## config.mk

```make
export PLATFORM = asap7
export DESIGN_NAME = day_of_week_controller
export DESIGN_NICKNAME = d
export VERILOG_FILES = /design/src/rtl/day_of_week_controller.sv
export SDC_FILE = /design/constraint.sdc
export NUM_CORES = 1
export LEC_CHECK = 0
export BUFFER_PORTS_ARGS = -buffer_cell BUFx2_ASAP7_75t_R
export CAP_MARGIN = 20
export CORE_UTILIZATION = 50
export CORNER = TC
export CTS_BUF_LIST = BUFx4_ASAP7_75t_R
export DETAILED_ROUTE_END_ITERATION = 8
export GPL_TIMING_DRIVEN = 1
export PLACE_DENSITY = 0.69
export SYNTH_ARGS = -nofsm -noshare
export SYNTH_HDL_FRONTEND = slang
export SYNTH_SLANG_ARGS = --single-unit
```

## constraint.sdc

```tcl
# times in ps, capacitances in fF
create_clock -name clk -period 700 [get_ports clk]
set_clock_uncertainty 15 [all_clocks]
set_input_delay 140 -clock clk [delete_from_list [all_inputs] [get_ports clk]]
set_output_delay 140 -clock clk [all_outputs]
set_load 2 [all_outputs]
```

## src/rtl/day_of_week_controller.sv

```systemverilog
// Day-of-week sequencer: advances on midnight ticks in RUN, lets the user step the
// day in SET while the display blinks. day_code 15 blanks the day decoder.
module day_of_week_controller #(
   parameter int BLINK_HALF = 25_000_000
) (
   input  logic       clk,
   input  logic       reset,
   input  logic       day_tick,
   input  logic       set_btn,
   input  logic       inc_btn,
   output logic [3:0] day_code,
   output logic       week_tick,
   output logic       setting
);

   localparam int CW = $clog2(BLINK_HALF);
   localparam logic [CW-1:0] CNT_MAX = CW'(BLINK_HALF - 1);
   localparam logic [3:0] CODE_BLANK = 4'd15;

   typedef enum logic {RUN, SET} mode_t;

   mode_t         mode_reg, mode_next;
   logic [2:0]    day_reg, day_next;
   logic [CW-1:0] blink_cnt_reg, blink_cnt_next;
   logic          blink_on_reg, blink_on_next;
   logic          set_prev_reg, inc_prev_reg;
   logic [3:0]    day_code_reg, day_code_next;
   logic          week_tick_reg, week_tick_next;
   logic          setting_reg, setting_next;
   logic          set_edge, inc_edge;

   // A stray 7 also folds back to 0 on the next advance.
   function automatic logic [2:0] advance(input logic [2:0] d);
      return (d >= 3'd6) ? 3'd0 : d + 3'd1;
   endfunction

   assign set_edge = set_btn & ~set_prev_reg;
   assign inc_edge = inc_btn & ~inc_prev_reg;

   always_comb begin
      mode_next      = mode_reg;
      day_next       = day_reg;
      blink_cnt_next = blink_cnt_reg;
      blink_on_next  = blink_on_reg;
      week_tick_next = 1'b0;
      case (mode_reg)
         RUN: begin
            blink_cnt_next = '0;
            blink_on_next  = 1'b1;
            if (day_tick) begin
               day_next       = advance(day_reg);
               week_tick_next = (day_reg == 3'd6);
            end
            if (set_edge)
               mode_next = SET;
         end
         default: begin
            // Leaving SET takes priority over a simultaneous increment.
            if (set_edge) begin
               mode_next      = RUN;
               blink_cnt_next = '0;
               blink_on_next  = 1'b1;
            end else if (inc_edge) begin
               day_next       = advance(day_reg);
               blink_cnt_next = '0;
               blink_on_next  = 1'b1;
            end else if (blink_cnt_reg == CNT_MAX) begin
               blink_cnt_next = '0;
               blink_on_next  = ~blink_on_reg;
            end else begin
               blink_cnt_next = blink_cnt_reg + CW'(1);
            end
         end
      endcase
      setting_next  = (mode_next == SET);
      day_code_next = (setting_next && !blink_on_next) ? CODE_BLANK : {1'b0, day_next};
   end

   always_ff @(posedge clk or posedge reset) begin
      if (reset) begin
         mode_reg      <= RUN;
         day_reg       <= 3'd0;
         blink_cnt_reg <= '0;
         blink_on_reg  <= 1'b1;
         set_prev_reg  <= 1'b1;
         inc_prev_reg  <= 1'b1;
         day_code_reg  <= 4'd0;
         week_tick_reg <= 1'b0;
         setting_reg   <= 1'b0;
      end else begin
         mode_reg      <= mode_next;
         day_reg       <= day_next;
         blink_cnt_reg <= blink_cnt_next;
         blink_on_reg  <= blink_on_next;
         set_prev_reg  <= set_btn;
         inc_prev_reg  <= inc_btn;
         day_code_reg  <= day_code_next;
         week_tick_reg <= week_tick_next;
         setting_reg   <= setting_next;
      end
   end

   assign day_code  = day_code_reg;
   assign week_tick = week_tick_reg;
   assign setting   = setting_reg;

endmodule
```

# Word-level counts from Yosys, hierarchy flattened
# Cells that the tools add are included.
# word_totals
regBits	37
input_bits	5
out_inout_bits	6
elab_cells	39
# classes
addsub	2
order_cmp	1
n_eq_ne	2
muxes	19
n_bitwise	5
reduce_logical	2
# op_table
op	count
$mux 25	4
$add 25x1->25 const B	1
$eq 25x25->1 const B	1
$mux 3	5
$mux 1	9
$mux 4	1
$add 3x1->3 const B	1
$eq 3x3->1 const B	1
$ge 3x3->1 const B	1
$not 1->1	3
$and 1x1->1	2
$logic_and 1x1->1	1
$logic_not 1->1	1

# Logic depth before layout (Yosys ltp)
# Gate-level depths: netlist of run 1.
# logic_depth
ltp_word	8
ltp_mapped	6
mapped_depth_nobuf	5

# Worst setup path after synthesis of run 1
# No wires, ideal clock.
# synth_timing
path_kind	reg-to-reg
start	register blink_cnt_reg[0]
end	register blink_cnt_reg[23]
setup_time_ps	18.8
arrival_time_ps	311.4
required_time_ps	666.2
slack_ps	354.9
path_stages_with_launch	7
n_path_buf	1
synth_period_minus_slack_ps	345.1
cell_sequence	DFFASRHQNx1 -> OR5x1 -> BUFx3 -> OR4x1 -> OR4x1 -> XOR2x2 -> AND2x2
# synth_via
elab_chain_cells	5
word_cells_on_any_way	6
classes_between	1 x add/sub; 1 x eq/ne; 4 x mux
# synth_rtl
item	line	source
from (decl)	24	logic [CW-1:0] blink_cnt_reg, blink_cnt_next;
from (signal assigned)	93	blink_cnt_reg <= blink_cnt_next;
$add 25x1->25 or $eq 25x25->1 (tied branches)	71, 67	
$mux 25 *	67	end else if (blink_cnt_reg == CNT_MAX) begin
$mux 25 *	63	end else if (inc_edge) begin
$mux 25 *	59	if (set_edge) begin
$mux 25 *	46	case (mode_reg)
net blink_cnt_next[23]	24	
# Mark *: on every way through the listed nets, which the timed path passes. The rest lies on a longest branch.

# Final worst setup path of run 1
# Same ends and word-level chain as after synthesis.

==> results of run 1 <==
## worst paths after layout
kind                       cells after the start  slack, ps               from                 to
max                                            5        324   blink_cnt_reg[0]  blink_cnt_reg[23]
min                                            1         48  blink_cnt_reg[22]  blink_cnt_reg[22]
max reg2reg                                    5        324   blink_cnt_reg[0]  blink_cnt_reg[23]
min reg2reg                                    1         48  blink_cnt_reg[22]  blink_cnt_reg[22]
max in group asynchronous                      3        506              reset       blink_on_reg
min in group asynchronous                      3        105              reset            setting
## stage by stage
| stage | hold slack (ps) | instance area, sq um | worst slack [ps] |
|---|---|---|---|
| final | 48.1 | 29.6 | 324 |
| after global routing | 50.1 | 29.6 | 316 |
| after CTS | 47.5 | 29.6 | 327 |
| after detailed placement | 47.8 | 28.9 | 317 |
| after global placement | 46.9 | 28.9 | 325 |
| after floorplan | 43.5 | 27.0 | 355 |
## critical path, stage by stage (launching register included)
cell,delay (ps)
DFFASRHQNx1_ASAP7_75t_R,79
OR5x1_ASAP7_75t_R,74
OR4x1_ASAP7_75t_R,68
OR4x1_ASAP7_75t_R,60
XOR2x2_ASAP7_75t_R,41
AND2x2_ASAP7_75t_R,20
## final cells by class
class                           count  area (sq um)
Clock inverter                      1        0.0583
Clock buffer                        6         0.612
Timing Repair Buffer               11         0.816
Tap cell                           52          1.52
Inverter                           10         0.437
Fill cell                         276          20.1
Sequential cell                    37          14.0
Multi-Input combinational cell    101          10.5
Tie cell                           37          1.62
## power groups by stage
stage / Combinational, W / Sequential (W) / Clock (W)
finish: 0.0000354 / 0.0000592 / 0.0000349
detailed placement: 0.0000355 / 0.0000606 / 0
CTS: 0.0000356 / 0.0000592 / 0.0000356
floorplan: 0.0000319 / 0.0000578 / 0
global route: 0.0000376 / 0.0000596 / 0.0000371
global placement: 0.0000350 / 0.0000598 / 0
## kinds of logic after synthesis
logic type                Yosys count
and+or+nand+nor                    74
other                               1
AOI/OAI and AO/OA                  20
DFF                                37
buffers and inverters              15
xor gates and xnor gates            7
## routing by layer
| metal | GRT usage, % | routed length (um) | vias up |
|---|---|---|---|
| M1 | - | - | 595 |
| M2 | 12.5 | 139 | 911 |
| M3 | 12.6 | 212 | 67 |
| M4 | 1.72 | 21 | 14 |
| M5 | 1.80 | 11 | 0 |
| M6 | 0 | 0 | 0 |
| M7 | 0 | 0 | - |
## synth_stat cells
library cell	n
XOR2x2_ASAP7_75t_R	5
NAND3x1_ASAP7_75t_R	1
OR4x1_ASAP7_75t_R	11
AOI211x1_ASAP7_75t_R	2
AND2x2_ASAP7_75t_R	8
AOI21x1_ASAP7_75t_R	1
DFFASRHQNx1_ASAP7_75t_R	37
OA211x2_ASAP7_75t_R	1
OAI21x1_ASAP7_75t_R	8
OA21x2_ASAP7_75t_R	1
OR3x1_ASAP7_75t_R	9
BUFx3_ASAP7_75t_R	1
OA31x2_ASAP7_75t_R	2
AND3x2_ASAP7_75t_R	1
AO21x1_ASAP7_75t_R	5
OR4x2_ASAP7_75t_R	1
BUFx2_ASAP7_75t_R	4
AND5x1_ASAP7_75t_R	1
OR2x2_ASAP7_75t_R	4
NAND2x1_ASAP7_75t_R	18
XNOR2x2_ASAP7_75t_R	2
OR5x1_ASAP7_75t_R	3
TIEHIx1_ASAP7_75t_R	1
AND4x1_ASAP7_75t_R	1
AND3x1_ASAP7_75t_R	16
INVx1_ASAP7_75t_R	10
==> flow_results.xml, run 1 <==
<?xml version="1.0" encoding="UTF-8"?>
<metrics>
  <group name="status">
    <metric name="status" unit="">finished clean</metric>
  </group>
  <group name="clock_network">
    <metric name="holdBufCountCts" unit="">0</metric>
    <metric name="clock_tree.buffer_depth" unit="">2</metric>
    <metric name="htreeDepth" unit="">2</metric>
    <metric name="tritoncts_clock_tree" unit="">done</metric>
    <metric name="tritoncts.num_buffers" unit="">5</metric>
    <metric name="clkSinkCount" unit="">37</metric>
    <metric name="clk_pin_slew_worst_paths" unit="ps">21</metric>
    <metric name="postCtsResizedCells" unit="">0</metric>
    <metric name="cts_setup_buffers" unit="">0</metric>
    <metric name="ctsRootBufferMaster" unit="">BUFx4_ASAP7_75t_R</metric>
    <metric name="worst_skew_pair.late_latency" unit="ps">55</metric>
  </group>
  <group name="critical_path">
    <metric name="path_max_fanout" unit="">8</metric>
    <metric name="end_kind" unit="">flip-flop</metric>
    <metric name="cp.arrival" unit="ps">398</metric>
    <metric name="path_class" unit="">flip-flop to flip-flop</metric>
    <metric name="required" unit="ps">722</metric>
    <metric name="setup.worst_path.start_class" unit="">flip-flop</metric>
  </group>
  <group name="pwr">
    <metric name="p_int" unit="W">0.0000824</metric>
    <metric name="total_switching_power" unit="W">0.0000471</metric>
    <metric name="p_leak" unit="nW">17.6</metric>
    <metric name="finalPower" unit="W">0.000130</metric>
    <metric name="pwr_density_cell" unit="nW/um^2">4380</metric>
    <metric name="seq_power_share" unit="%">45.7</metric>
    <metric name="p_sw_share" unit="%">36.4</metric>
    <metric name="combinationalPowerShare" unit="%">27.3</metric>
    <metric name="power.share.clock" unit="%">27.0</metric>
    <metric name="ir_drop" unit="uV">1090</metric>
  </group>
  <group name="logic_synthesis">
    <metric name="avgSynthCellArea" unit="sq um">0.165</metric>
    <metric name="syn-cell-area" unit="sq um">25.4</metric>
    <metric name="synth_top_cell_area_share" unit="%">55.3</metric>
    <metric name="parity_gate_share_of_the_synthesized_area_counting_xor_and_xnor_cells" unit="%">4.42</metric>
    <metric name="synth.area.top_cells" unit="">DFFASRHQNx1_ASAP7_75t_R (55%), NAND2x1_ASAP7_75t_R (6.2%), AND3x1_ASAP7_75t_R (5.5%)</metric>
    <metric name="yosysWarningCount" unit="">1</metric>
    <metric name="register_bit_total_from_synthesis" unit="">37</metric>
    <metric name="yosys.cell_types.count" unit="">26</metric>
    <metric name="largest_area_contributor_in_the_netlist" unit="">DFFASRHQNx1_ASAP7_75t_R</metric>
    <metric name="ys_seq_area_share" unit="%">55.3</metric>
    <metric name="synth_comb_area_leader" unit="">simple AND/OR/NAND/NOR gates</metric>
    <metric name="yosys.area_share.simple" unit="%">27.1</metric>
    <metric name="synth-adder-area-share" unit="%">0</metric>
    <metric name="netlist_instances" unit="">154</metric>
    <metric name="synth_compound_gate_area_share" unit="%">9.82</metric>
  </group>
  <group name="final_layout">
    <metric name="largest_reg_flops" unit="">25</metric>
    <metric name="most-common-layout-cells" unit="">DFFASRHQNx1_ASAP7_75t_R (37), TIEHIx1_ASAP7_75t_R (37), NAND2x1_ASAP7_75t_R (18), AND3x1_ASAP7_75t_R (16), OR4x1_ASAP7_75t_R (11)</metric>
    <metric name="final_net_count" unit="">208</metric>
    <metric name="inserted_diodes" unit="">0</metric>
    <metric name="drive_gt1_share" unit="%">21.2</metric>
    <metric name="stdcell_count" unit="">255</metric>
    <metric name="area_overhead_of_the_layout_relative_to_synthesis" unit="%">16.5</metric>
    <metric name="final_util" unit="%">59.6</metric>
  </group>
  <group name="timing">
    <metric name="max_slew_margin" unit="%">65.5</metric>
    <metric name="grt_setup_unrepaired" unit="">no</metric>
    <metric name="setup_viol_count_final" unit="">0</metric>
    <metric name="fin_crit_sh" unit="%">53.6</metric>
    <metric name="final-hold-violation-count" unit="">0</metric>
    <metric name="max_clock_freq" unit="MHz">2660</metric>
    <metric name="tightest_slew" unit="ps">110</metric>
    <metric name="totalNegativeSetupSlack" unit="ps">0</metric>
    <metric name="drv_slew" unit="">0</metric>
    <metric name="final_critical_path_required_period" unit="ps">376</metric>
  </group>
  <group name="grt">
    <metric name="gr-usage-all-layers" unit="%">5.88</metric>
    <metric name="pin_count_of_the_biggest_net_entering_global_routing" unit="">38</metric>
    <metric name="grt.overflow.total" unit="">0</metric>
    <metric name="number_of_global_route_vias_before_repair" unit="">1510</metric>
    <metric name="grt_first_pass_wirelength" unit="um">654</metric>
  </group>
  <group name="place">
    <metric name="io_buffers" unit="">10</metric>
    <metric name="gp_routability_congestion" unit="">0.566</metric>
    <metric name="detailed_place_hpwl" unit="um">280</metric>
    <metric name="dp.cells" unit="">248</metric>
  </group>
  <group name="routing">
    <metric name="total_vias_in_the_final_route" unit="">1587</metric>
    <metric name="ant_nets" unit="">0</metric>
    <metric name="detailedRoute.firstIterationViolations" unit="">26</metric>
    <metric name="postRouteWirelength" unit="um">386</metric>
    <metric name="route.detailed.drc" unit="">0</metric>
    <metric name="iteration_count_of_the_initial_detailed_routing_pass" unit="">2</metric>
    <metric name="viasPerCell" unit="">6.22</metric>
    <metric name="post_drt_wl_per_cell" unit="um">1.51</metric>
  </group>
  <group name="floorplan">
    <metric name="core.rowCount" unit="">26</metric>
    <metric name="floorplan.initialDensity" unit="%">51.1</metric>
    <metric name="top_level_ports" unit="">11</metric>
    <metric name="floorplan.core_area" unit="sq um">49.7</metric>
    <metric name="die_height" unit="um">9.13</metric>
    <metric name="die_width" unit="um">9.13</metric>
    <metric name="die_area" unit="sq um">83.3</metric>
  </group>
  <group name="flow_run">
    <metric name="drv.max_cap_violation_count" unit="">0</metric>
  </group>
  <group name="hold_path">
    <metric name="timing.hold.worst.class" unit="">flip-flop to flip-flop</metric>
  </group>
</metrics>
Power figures use the tool's default switching activity.
==> inputs of run 2 (changes only) <==
--- a/config.mk
+++ b/config.mk
@@ -12,7 +12,7 @@
 export CTS_BUF_LIST = BUFx4_ASAP7_75t_R
 export DETAILED_ROUTE_END_ITERATION = 8
 export GPL_TIMING_DRIVEN = 1
-export PLACE_DENSITY = 0.69
+export PLACE_DENSITY = 0.72
 export SYNTH_ARGS = -nofsm -noshare
 export SYNTH_HDL_FRONTEND = slang
 export SYNTH_SLANG_ARGS = --single-unit
==> constraint.sdc (replaced) <==
# times in ps, capacitances in fF
create_clock -name clk -period 310 [get_ports clk]
set_clock_uncertainty 15 [all_clocks]
set_input_delay 62 -clock clk [delete_from_list [all_inputs] [get_ports clk]]
set_output_delay 62 -clock clk [all_outputs]
set_load 2 [all_outputs]
==> run 2 against run 1 <==
  * The run now ends with setup timing unresolved
  * Fmax increased by 18%
  * Routed wire length is 8.8% higher
  * Via count grew 6.5%
  * First-iteration DRC count unchanged
  * Worst setup slack got worse by 330 ps
  * Critical path type unchanged
  * Largest cell class unchanged
==> flow_results.xml, run 2 (synthesis gave the netlist of run 1 again) <==
<?xml version="1.0" encoding="UTF-8"?>
<metrics>
  <group name="clock_network">
    <metric name="clkSinkCount" unit="">37</metric>
    <metric name="tritoncts_clock_tree" unit="">done</metric>
    <metric name="htreeDepth" unit="">2</metric>
    <metric name="worst_skew_pair.late_latency" unit="ps">56</metric>
    <metric name="clock_tree.buffer_depth" unit="">2</metric>
    <metric name="clk_pin_slew_worst_paths" unit="ps">22</metric>
    <metric name="ctsRootBufferMaster" unit="">BUFx4_ASAP7_75t_R</metric>
    <metric name="postCtsResizedCells" unit="">0</metric>
    <metric name="tritoncts.num_buffers" unit="">5</metric>
  </group>
  <group name="routing">
    <metric name="iteration_count_of_the_initial_detailed_routing_pass" unit="">3</metric>
    <metric name="ant_nets" unit="">0</metric>
    <metric name="post_drt_wl_per_cell" unit="um">1.45</metric>
    <metric name="total_vias_in_the_final_route" unit="">1690</metric>
    <metric name="postRouteWirelength" unit="um">420</metric>
    <metric name="viasPerCell" unit="">5.83</metric>
    <metric name="detailedRoute.firstIterationViolations" unit="">26</metric>
    <metric name="route.detailed.drc" unit="">0</metric>
  </group>
  <group name="final_layout">
    <metric name="final_net_count" unit="">242</metric>
    <metric name="area_overhead_of_the_layout_relative_to_synthesis" unit="%">28.4</metric>
    <metric name="inserted_diodes" unit="">0</metric>
    <metric name="largest_reg_flops" unit="">25</metric>
    <metric name="most-common-layout-cells" unit="">DFFASRHQNx1_ASAP7_75t_R (37), TIEHIx1_ASAP7_75t_R (37), BUFx3_ASAP7_75t_R (33), NAND2x1_ASAP7_75t_R (18), AND3x1_ASAP7_75t_R (16)</metric>
    <metric name="drive_gt1_share" unit="%">32.8</metric>
  </group>
  <group name="timing">
    <metric name="totalNegativeSetupSlack" unit="ps">-13.9</metric>
    <metric name="max_clock_freq" unit="MHz">3150</metric>
    <metric name="tightest_slew" unit="ps">116</metric>
    <metric name="grt_setup_unrepaired" unit="">yes</metric>
    <metric name="final.setup.worst_slack" unit="ps">-7.39</metric>
    <metric name="final_critical_path_required_period" unit="ps">317</metric>
    <metric name="setup_viol_count_final" unit="">5</metric>
    <metric name="drv_slew" unit="">0</metric>
    <metric name="fin_crit_sh" unit="%">102</metric>
    <metric name="max_slew_margin" unit="%">63.6</metric>
    <metric name="holdWs" unit="ps">9.11</metric>
    <metric name="final-hold-violation-count" unit="">0</metric>
  </group>
  <group name="floorplan">
    <metric name="die_area" unit="sq um">83.3</metric>
    <metric name="top_level_ports" unit="">11</metric>
    <metric name="floorplan.core_area" unit="sq um">49.7</metric>
    <metric name="core.rowCount" unit="">26</metric>
    <metric name="floorplan.initialDensity" unit="%">51.1</metric>
    <metric name="die_width" unit="um">9.13</metric>
    <metric name="die_height" unit="um">9.13</metric>
  </group>
  <group name="critical_path">
    <metric name="path_max_fanout" unit="">6</metric>
    <metric name="setup.reg_to_reg.worst_slack" unit="ps">-7</metric>
    <metric name="critical_path.slowest_cell" unit="">DFFASRHQNx1_ASAP7_75t_R</metric>
    <metric name="setup.worst_path.start_class" unit="">flip-flop</metric>
    <metric name="cp.arrival" unit="ps">342</metric>
    <metric name="path_class" unit="">flip-flop to flip-flop</metric>
    <metric name="worstPathCellList" unit="">OR5x1 &gt; OR5x1 &gt; OR4x2 &gt; XOR2x2 &gt; AND2x2</metric>
    <metric name="end_kind" unit="">flip-flop</metric>
    <metric name="critPathBufInv" unit="">0</metric>
    <metric name="cpPeakStageDelay" unit="ps">63</metric>
    <metric name="critPathMostFrequentCell" unit="">OR5x1_ASAP7_75t_R</metric>
    <metric name="required" unit="ps">334</metric>
    <metric name="cpLargestDelayFamily" unit="">simple AND/OR/NAND/NOR gates</metric>
  </group>
  <group name="grt">
    <metric name="pin_count_of_the_biggest_net_entering_global_routing" unit="">26</metric>
    <metric name="grt_first_pass_wirelength" unit="um">702</metric>
    <metric name="gr-usage-all-layers" unit="%">6.50</metric>
    <metric name="number_of_global_route_vias_before_repair" unit="">1652</metric>
    <metric name="grt.overflow.total" unit="">0</metric>
  </group>
  <group name="hold_path">
    <metric name="timing.hold.worst.class" unit="">input pin to flip-flop</metric>
  </group>
  <group name="place">
    <metric name="gp_routability_congestion" unit="">0.563</metric>
    <metric name="io_buffers" unit="">10</metric>
    <metric name="detailed_place_hpwl" unit="um">322</metric>
  </group>
  <group name="status">
    <metric name="violated_checks" unit="">setup timing</metric>
    <metric name="status" unit="">finished, violations left</metric>
  </group>
  <group name="flow_run">
    <metric name="drv.max_cap_violation_count" unit="">0</metric>
  </group>
  <group name="pwr">
    <metric name="pwr_density_cell" unit="nW/um^2">9600</metric>
    <metric name="p_leak" unit="nW">23.9</metric>
    <metric name="finalPower" unit="W">0.000313</metric>
    <metric name="ir_drop" unit="uV">2290</metric>
  </group>
</metrics>
-- run 2: layer usage --
metal  wire length, um  global-route usage [%]
M7                   0                       0
M6                   0                       0
M5                  13                    2.35
M4                  33                    2.11
M3                 228                    13.9
M2                 144                    13.3
-- run 2: final cells by class --
cell class / count / area [sq um]
clock buffers: 6 / 0.612
clock inverters: 2 / 0.131
fillers: 242 / 17.1
inverters: 10 / 0.437
multi-input cells: 101 / 10.5
flip-flops and latches: 37 / 14.0
well taps: 52 / 1.52
tie cells: 37 / 1.62
repair buffers: 45 / 3.76
-- run 2: report_power, final --
group / switching (W) / leakage, nW / internal [W]
clock network: 0.0000464 / 0.844 / 0.0000370
registers: 0.0000150 / 5.59 / 0.000116
logic: 0.0000516 / 17.5 / 0.0000472
total: 0.000113 / 23.9 / 0.000200
-- run 2: worst reg2reg max path: stages (launching register included) --
cell	delay (ps)
DFFASRHQNx1_ASAP7_75t_R	63
OR5x1_ASAP7_75t_R	56
OR5x1_ASAP7_75t_R	51
OR4x2_ASAP7_75t_R	59
XOR2x2_ASAP7_75t_R	39
AND2x2_ASAP7_75t_R	19
-- run 2: final timing paths --
kind | from | endpoint | cells after the start
max in group asynchronous | reset | blink_cnt_reg[5] | 3
min in group asynchronous | reset | setting | 2
worst min register to register | blink_cnt_reg[22] | blink_cnt_reg[22] | 1
worst max-delay path | blink_cnt_reg[0] | blink_cnt_reg[17] | 5
worst min-delay path | set_btn | set_prev_reg | 2
worst max register to register | blink_cnt_reg[0] | blink_cnt_reg[17] | 5
-- run 2: repair_timing --
action | 4_1_cts | 5_1_grt
setup buffers | 2 | 1
pin swaps | 6 | 9
hold buffers | 2 | 0
endpoints found under the hold margin | 2 | 0
setup endpoints to repair | 10 | 11
-- run 2: metrics by stage --
step           utilization [%]  instance area [sq um]  setup WS (ps)  instances
2_1_floorplan                -                   27.0          -33.1        190
3_3_place_gp              63.3                   31.4          -2.98        277
3_5_place_dp              63.3                   31.4          -7.48        277
4_1_cts                   65.5                   32.5          -6.32        289
5_1_grt                   65.6                   32.6          -13.9        290
6_report                  65.6                   32.6          -7.39        290
==> inputs of run 3 (changes only) <==
--- a/config.mk
+++ b/config.mk
@@ -5,11 +5,12 @@
 export SDC_FILE = /design/constraint.sdc
 export NUM_CORES = 1
 export LEC_CHECK = 0
-export BUFFER_PORTS_ARGS = -buffer_cell BUFx2_ASAP7_75t_R
+export BUFFER_PORTS_ARGS = -buffer_cell BUFx4_ASAP7_75t_R
 export CAP_MARGIN = 20
 export CORE_UTILIZATION = 50
 export CORNER = TC
 export CTS_BUF_LIST = BUFx4_ASAP7_75t_R
+export CTS_CLUSTER_SIZE = 25
 export DETAILED_ROUTE_END_ITERATION = 8
 export GPL_TIMING_DRIVEN = 1
 export PLACE_DENSITY = 0.72
==> run 3 against run 2 <==
  * The flow still finishes with violations (setup timing)
  * Via count is 1.3% higher
  * Worst setup slack got worse by 1.6 ps
  * Power rose by 1.6%
  * Combinational power is 4% higher
  * First-iteration DRC count fell by 77%
  * Sequential cell count stayed put
  * Die area unchanged
  * Cell count is 0.34% lower
  * Sequential power is essentially flat
  * Clock power about the same
  * Clock-buffer cell count unchanged
  * Routed wire length up 0.95%
==> flow_results.xml, run 3 (synthesis gave the netlist of run 1 again) <==
<?xml version="1.0" encoding="UTF-8"?>
<metrics>
  <group name="routing">
    <metric name="iteration_count_of_the_initial_detailed_routing_pass" unit="">3</metric>
    <metric name="viasPerCell" unit="">5.92</metric>
    <metric name="route.detailed.drc" unit="">0</metric>
    <metric name="routed-wl-m3" unit="um">232</metric>
    <metric name="detailedRoute.firstIterationViolations" unit="">6</metric>
    <metric name="postRouteWirelength" unit="um">424</metric>
    <metric name="total_vias_in_the_final_route" unit="">1712</metric>
    <metric name="post_drt_wl_per_cell" unit="um">1.47</metric>
    <metric name="m4WireLength" unit="um">26</metric>
    <metric name="ant_nets" unit="">0</metric>
    <metric name="m2_length" unit="um">153</metric>
  </group>
  <group name="final_layout">
    <metric name="area_overhead_of_the_layout_relative_to_synthesis" unit="%">29.7</metric>
    <metric name="drive_gt1_share" unit="%">32.5</metric>
    <metric name="inserted_diodes" unit="">0</metric>
    <metric name="post-route-cell-area" unit="sq um">32.9</metric>
    <metric name="most-common-layout-cells" unit="">DFFASRHQNx1_ASAP7_75t_R (37), TIEHIx1_ASAP7_75t_R (37), BUFx3_ASAP7_75t_R (30), NAND2x1_ASAP7_75t_R (18)</metric>
    <metric name="final_net_count" unit="">241</metric>
    <metric name="stdcell_count" unit="">289</metric>
    <metric name="largest_reg_flops" unit="">25</metric>
  </group>
  <group name="grt">
    <metric name="grt.overflow.total" unit="">0</metric>
    <metric name="grt_first_pass_wirelength" unit="um">708</metric>
    <metric name="pin_count_of_the_biggest_net_entering_global_routing" unit="">21</metric>
    <metric name="gr-usage-all-layers" unit="%">6.43</metric>
    <metric name="number_of_global_route_vias_before_repair" unit="">1678</metric>
  </group>
  <group name="critical_path">
    <metric name="path_class" unit="">flip-flop to flip-flop</metric>
    <metric name="critical_path.slowest_cell" unit="">DFFASRHQNx1_ASAP7_75t_R</metric>
    <metric name="timing.rr.end" unit="">blink_cnt_reg[17]</metric>
    <metric name="critPathBufInv" unit="">0</metric>
    <metric name="setup.reg_to_reg.worst_slack" unit="ps">-9</metric>
    <metric name="path_max_fanout" unit="">6</metric>
    <metric name="setup.worst_path.start_class" unit="">flip-flop</metric>
    <metric name="regToRegStartpoint" unit="">blink_cnt_reg[0]</metric>
    <metric name="cpPeakStageDelay" unit="ps">63</metric>
    <metric name="critPathCapture" unit="">blink_cnt_reg[17]</metric>
    <metric name="critPathMostFrequentCell" unit="">OR5x1_ASAP7_75t_R</metric>
    <metric name="worst-path-stages" unit="">5</metric>
    <metric name="cp.arrival" unit="ps">343</metric>
    <metric name="required" unit="ps">334</metric>
    <metric name="cpLargestDelayFamily" unit="">simple AND/OR/NAND/NOR gates</metric>
    <metric name="worstPathCellList" unit="">OR5x1 &gt; OR5x1 &gt; OR4x2 &gt; XOR2x2 &gt; AND2x2</metric>
    <metric name="critical_path.startpoint" unit="">blink_cnt_reg[0]</metric>
    <metric name="reg2reg_depth" unit="">5</metric>
    <metric name="end_kind" unit="">flip-flop</metric>
  </group>
  <group name="clock_network">
    <metric name="clk_pin_slew_worst_paths" unit="ps">22</metric>
    <metric name="worst_skew_pair.late_latency" unit="ps">56</metric>
    <metric name="clock_tree.buffer_depth" unit="">2</metric>
    <metric name="tritoncts.num_buffers" unit="">5</metric>
    <metric name="ctsRootBufferMaster" unit="">BUFx4_ASAP7_75t_R</metric>
    <metric name="htreeDepth" unit="">2</metric>
    <metric name="clkSinkCount" unit="">37</metric>
    <metric name="tritoncts_clock_tree" unit="">done</metric>
    <metric name="postCtsResizedCells" unit="">0</metric>
  </group>
  <group name="timing">
    <metric name="final-hold-violation-count" unit="">0</metric>
    <metric name="setup_viol_count_final" unit="">5</metric>
    <metric name="fin_crit_sh" unit="%">103</metric>
    <metric name="final.setup.worst_slack" unit="ps">-9.04</metric>
    <metric name="tightest_slew" unit="ps">62.6</metric>
    <metric name="max_clock_freq" unit="MHz">3130</metric>
    <metric name="final_critical_path_required_period" unit="ps">319</metric>
    <metric name="grt_setup_unrepaired" unit="">yes</metric>
    <metric name="drv_slew" unit="">0</metric>
    <metric name="max_slew_margin" unit="%">80.4</metric>
  </group>
  <group name="floorplan">
    <metric name="floorplan.core_area" unit="sq um">49.7</metric>
    <metric name="die_area" unit="sq um">83.3</metric>
    <metric name="die_width" unit="um">9.13</metric>
    <metric name="die_height" unit="um">9.13</metric>
    <metric name="core.rowCount" unit="">26</metric>
    <metric name="floorplan.initialDensity" unit="%">51.1</metric>
    <metric name="top_level_ports" unit="">11</metric>
  </group>
  <group name="place">
    <metric name="dp.cells" unit="">276</metric>
    <metric name="gp_routability_congestion" unit="">0.581</metric>
    <metric name="io_buffers" unit="">10</metric>
    <metric name="detailed_place_hpwl" unit="um">327</metric>
    <metric name="dpl_cell_area" unit="sq um">31.8</metric>
  </group>
  <group name="flow_run">
    <metric name="drv.max_cap_violation_count" unit="">0</metric>
  </group>
  <group name="status">
    <metric name="violated_checks" unit="">setup timing</metric>
    <metric name="status" unit="">finished, violations left</metric>
  </group>
  <group name="pwr">
    <metric name="ir_drop" unit="uV">3040</metric>
    <metric name="p_leak" unit="nW">24.6</metric>
    <metric name="pwr_density_cell" unit="nW/um^2">9650</metric>
  </group>
  <group name="hold_path">
    <metric name="timing.hold.worst.class" unit="">input pin to flip-flop</metric>
  </group>
</metrics>
==> run 3: cell count changes in the layout (fill, tap and decap cells not counted) <==
cell                previous run  this run
BUFx6f_ASAP7_75t_R             0         2
BUFx2_ASAP7_75t_R             12         2
BUFx4_ASAP7_75t_R              6        16
BUFx3_ASAP7_75t_R             33        30
==> run 3: worst min path at each step <==
stage                       from           endpoint  slack [ps]  depth (start not counted)
2_1_floorplan            inc_btn       inc_prev_reg          37                          0
3_3_place_gp   blink_cnt_reg[22]  blink_cnt_reg[22]          47                          1
3_5_place_dp   blink_cnt_reg[22]  blink_cnt_reg[22]          49                          1
4_1_cts                  set_btn       set_prev_reg          15                          2
5_1_grt                  set_btn       set_prev_reg          14                          2
6_report                 set_btn       set_prev_reg          16                          2
==> run 3: timing repair <==
item                       in CTS  in global routing
hold buffers                    2                  0
setup endpoints to repair      10                 12
hold endpoints to repair        2                  0
setup buffers                   2                  1
pin swaps                      13                  7
==> run 3: report_power, final <==
part / total, W / leakage (nW) / internal [W] / switching (W)
Sequential: 0.000131 / 5.59 / 0.000116 / 0.0000151
Combinational: 0.000103 / 18.2 / 0.0000521 / 0.0000514
Clock: 0.0000834 / 0.844 / 0.0000370 / 0.0000465
==> run 3: routing by layer <==
metal  part of all wire [%]  vias to the layer above  global-route usage (%)
M1                        -                      662                       -
M2                       36                      954                    13.1
M3                       55                       83                    14.0
M4                      6.1                       13                    1.92
M5                      2.6                        0                    2.20
M6                        0                        0                       0
M7                        0                        -                       0
==> run 3: area by class of cell <==
cell class / instances / area [sq um]
tap: 52 / 1.52
tie: 37 / 1.62
clock buffer: 6 / 0.612
fill: 236 / 16.7
timing repair buffer: 44 / 4.08
inverter: 10 / 0.437
clock inverter: 2 / 0.131
multi-input combinational: 101 / 10.5
sequential: 37 / 14.0
==> run 3: metrics by stage <==
stage | utilization [%] | power, W | setup WS [ps] | hold slack (ps) | TNS [ps]
2_1_floorplan | - | 0.000202 | -33.1 | 36.6 | -259
3_3_place_gp | 64.0 | 0.000232 | -3.15 | 46.8 | -5.53
3_5_place_dp | 64.0 | 0.000235 | -9.96 | 48.6 | -31.7
4_1_cts | 66.1 | 0.000317 | -8.59 | 15.2 | -17.5
5_1_grt | 66.3 | 0.000328 | -14.3 | 14.1 | -82.1
6_report | 66.3 | 0.000318 | -9.04 | 16.0 | -28.5
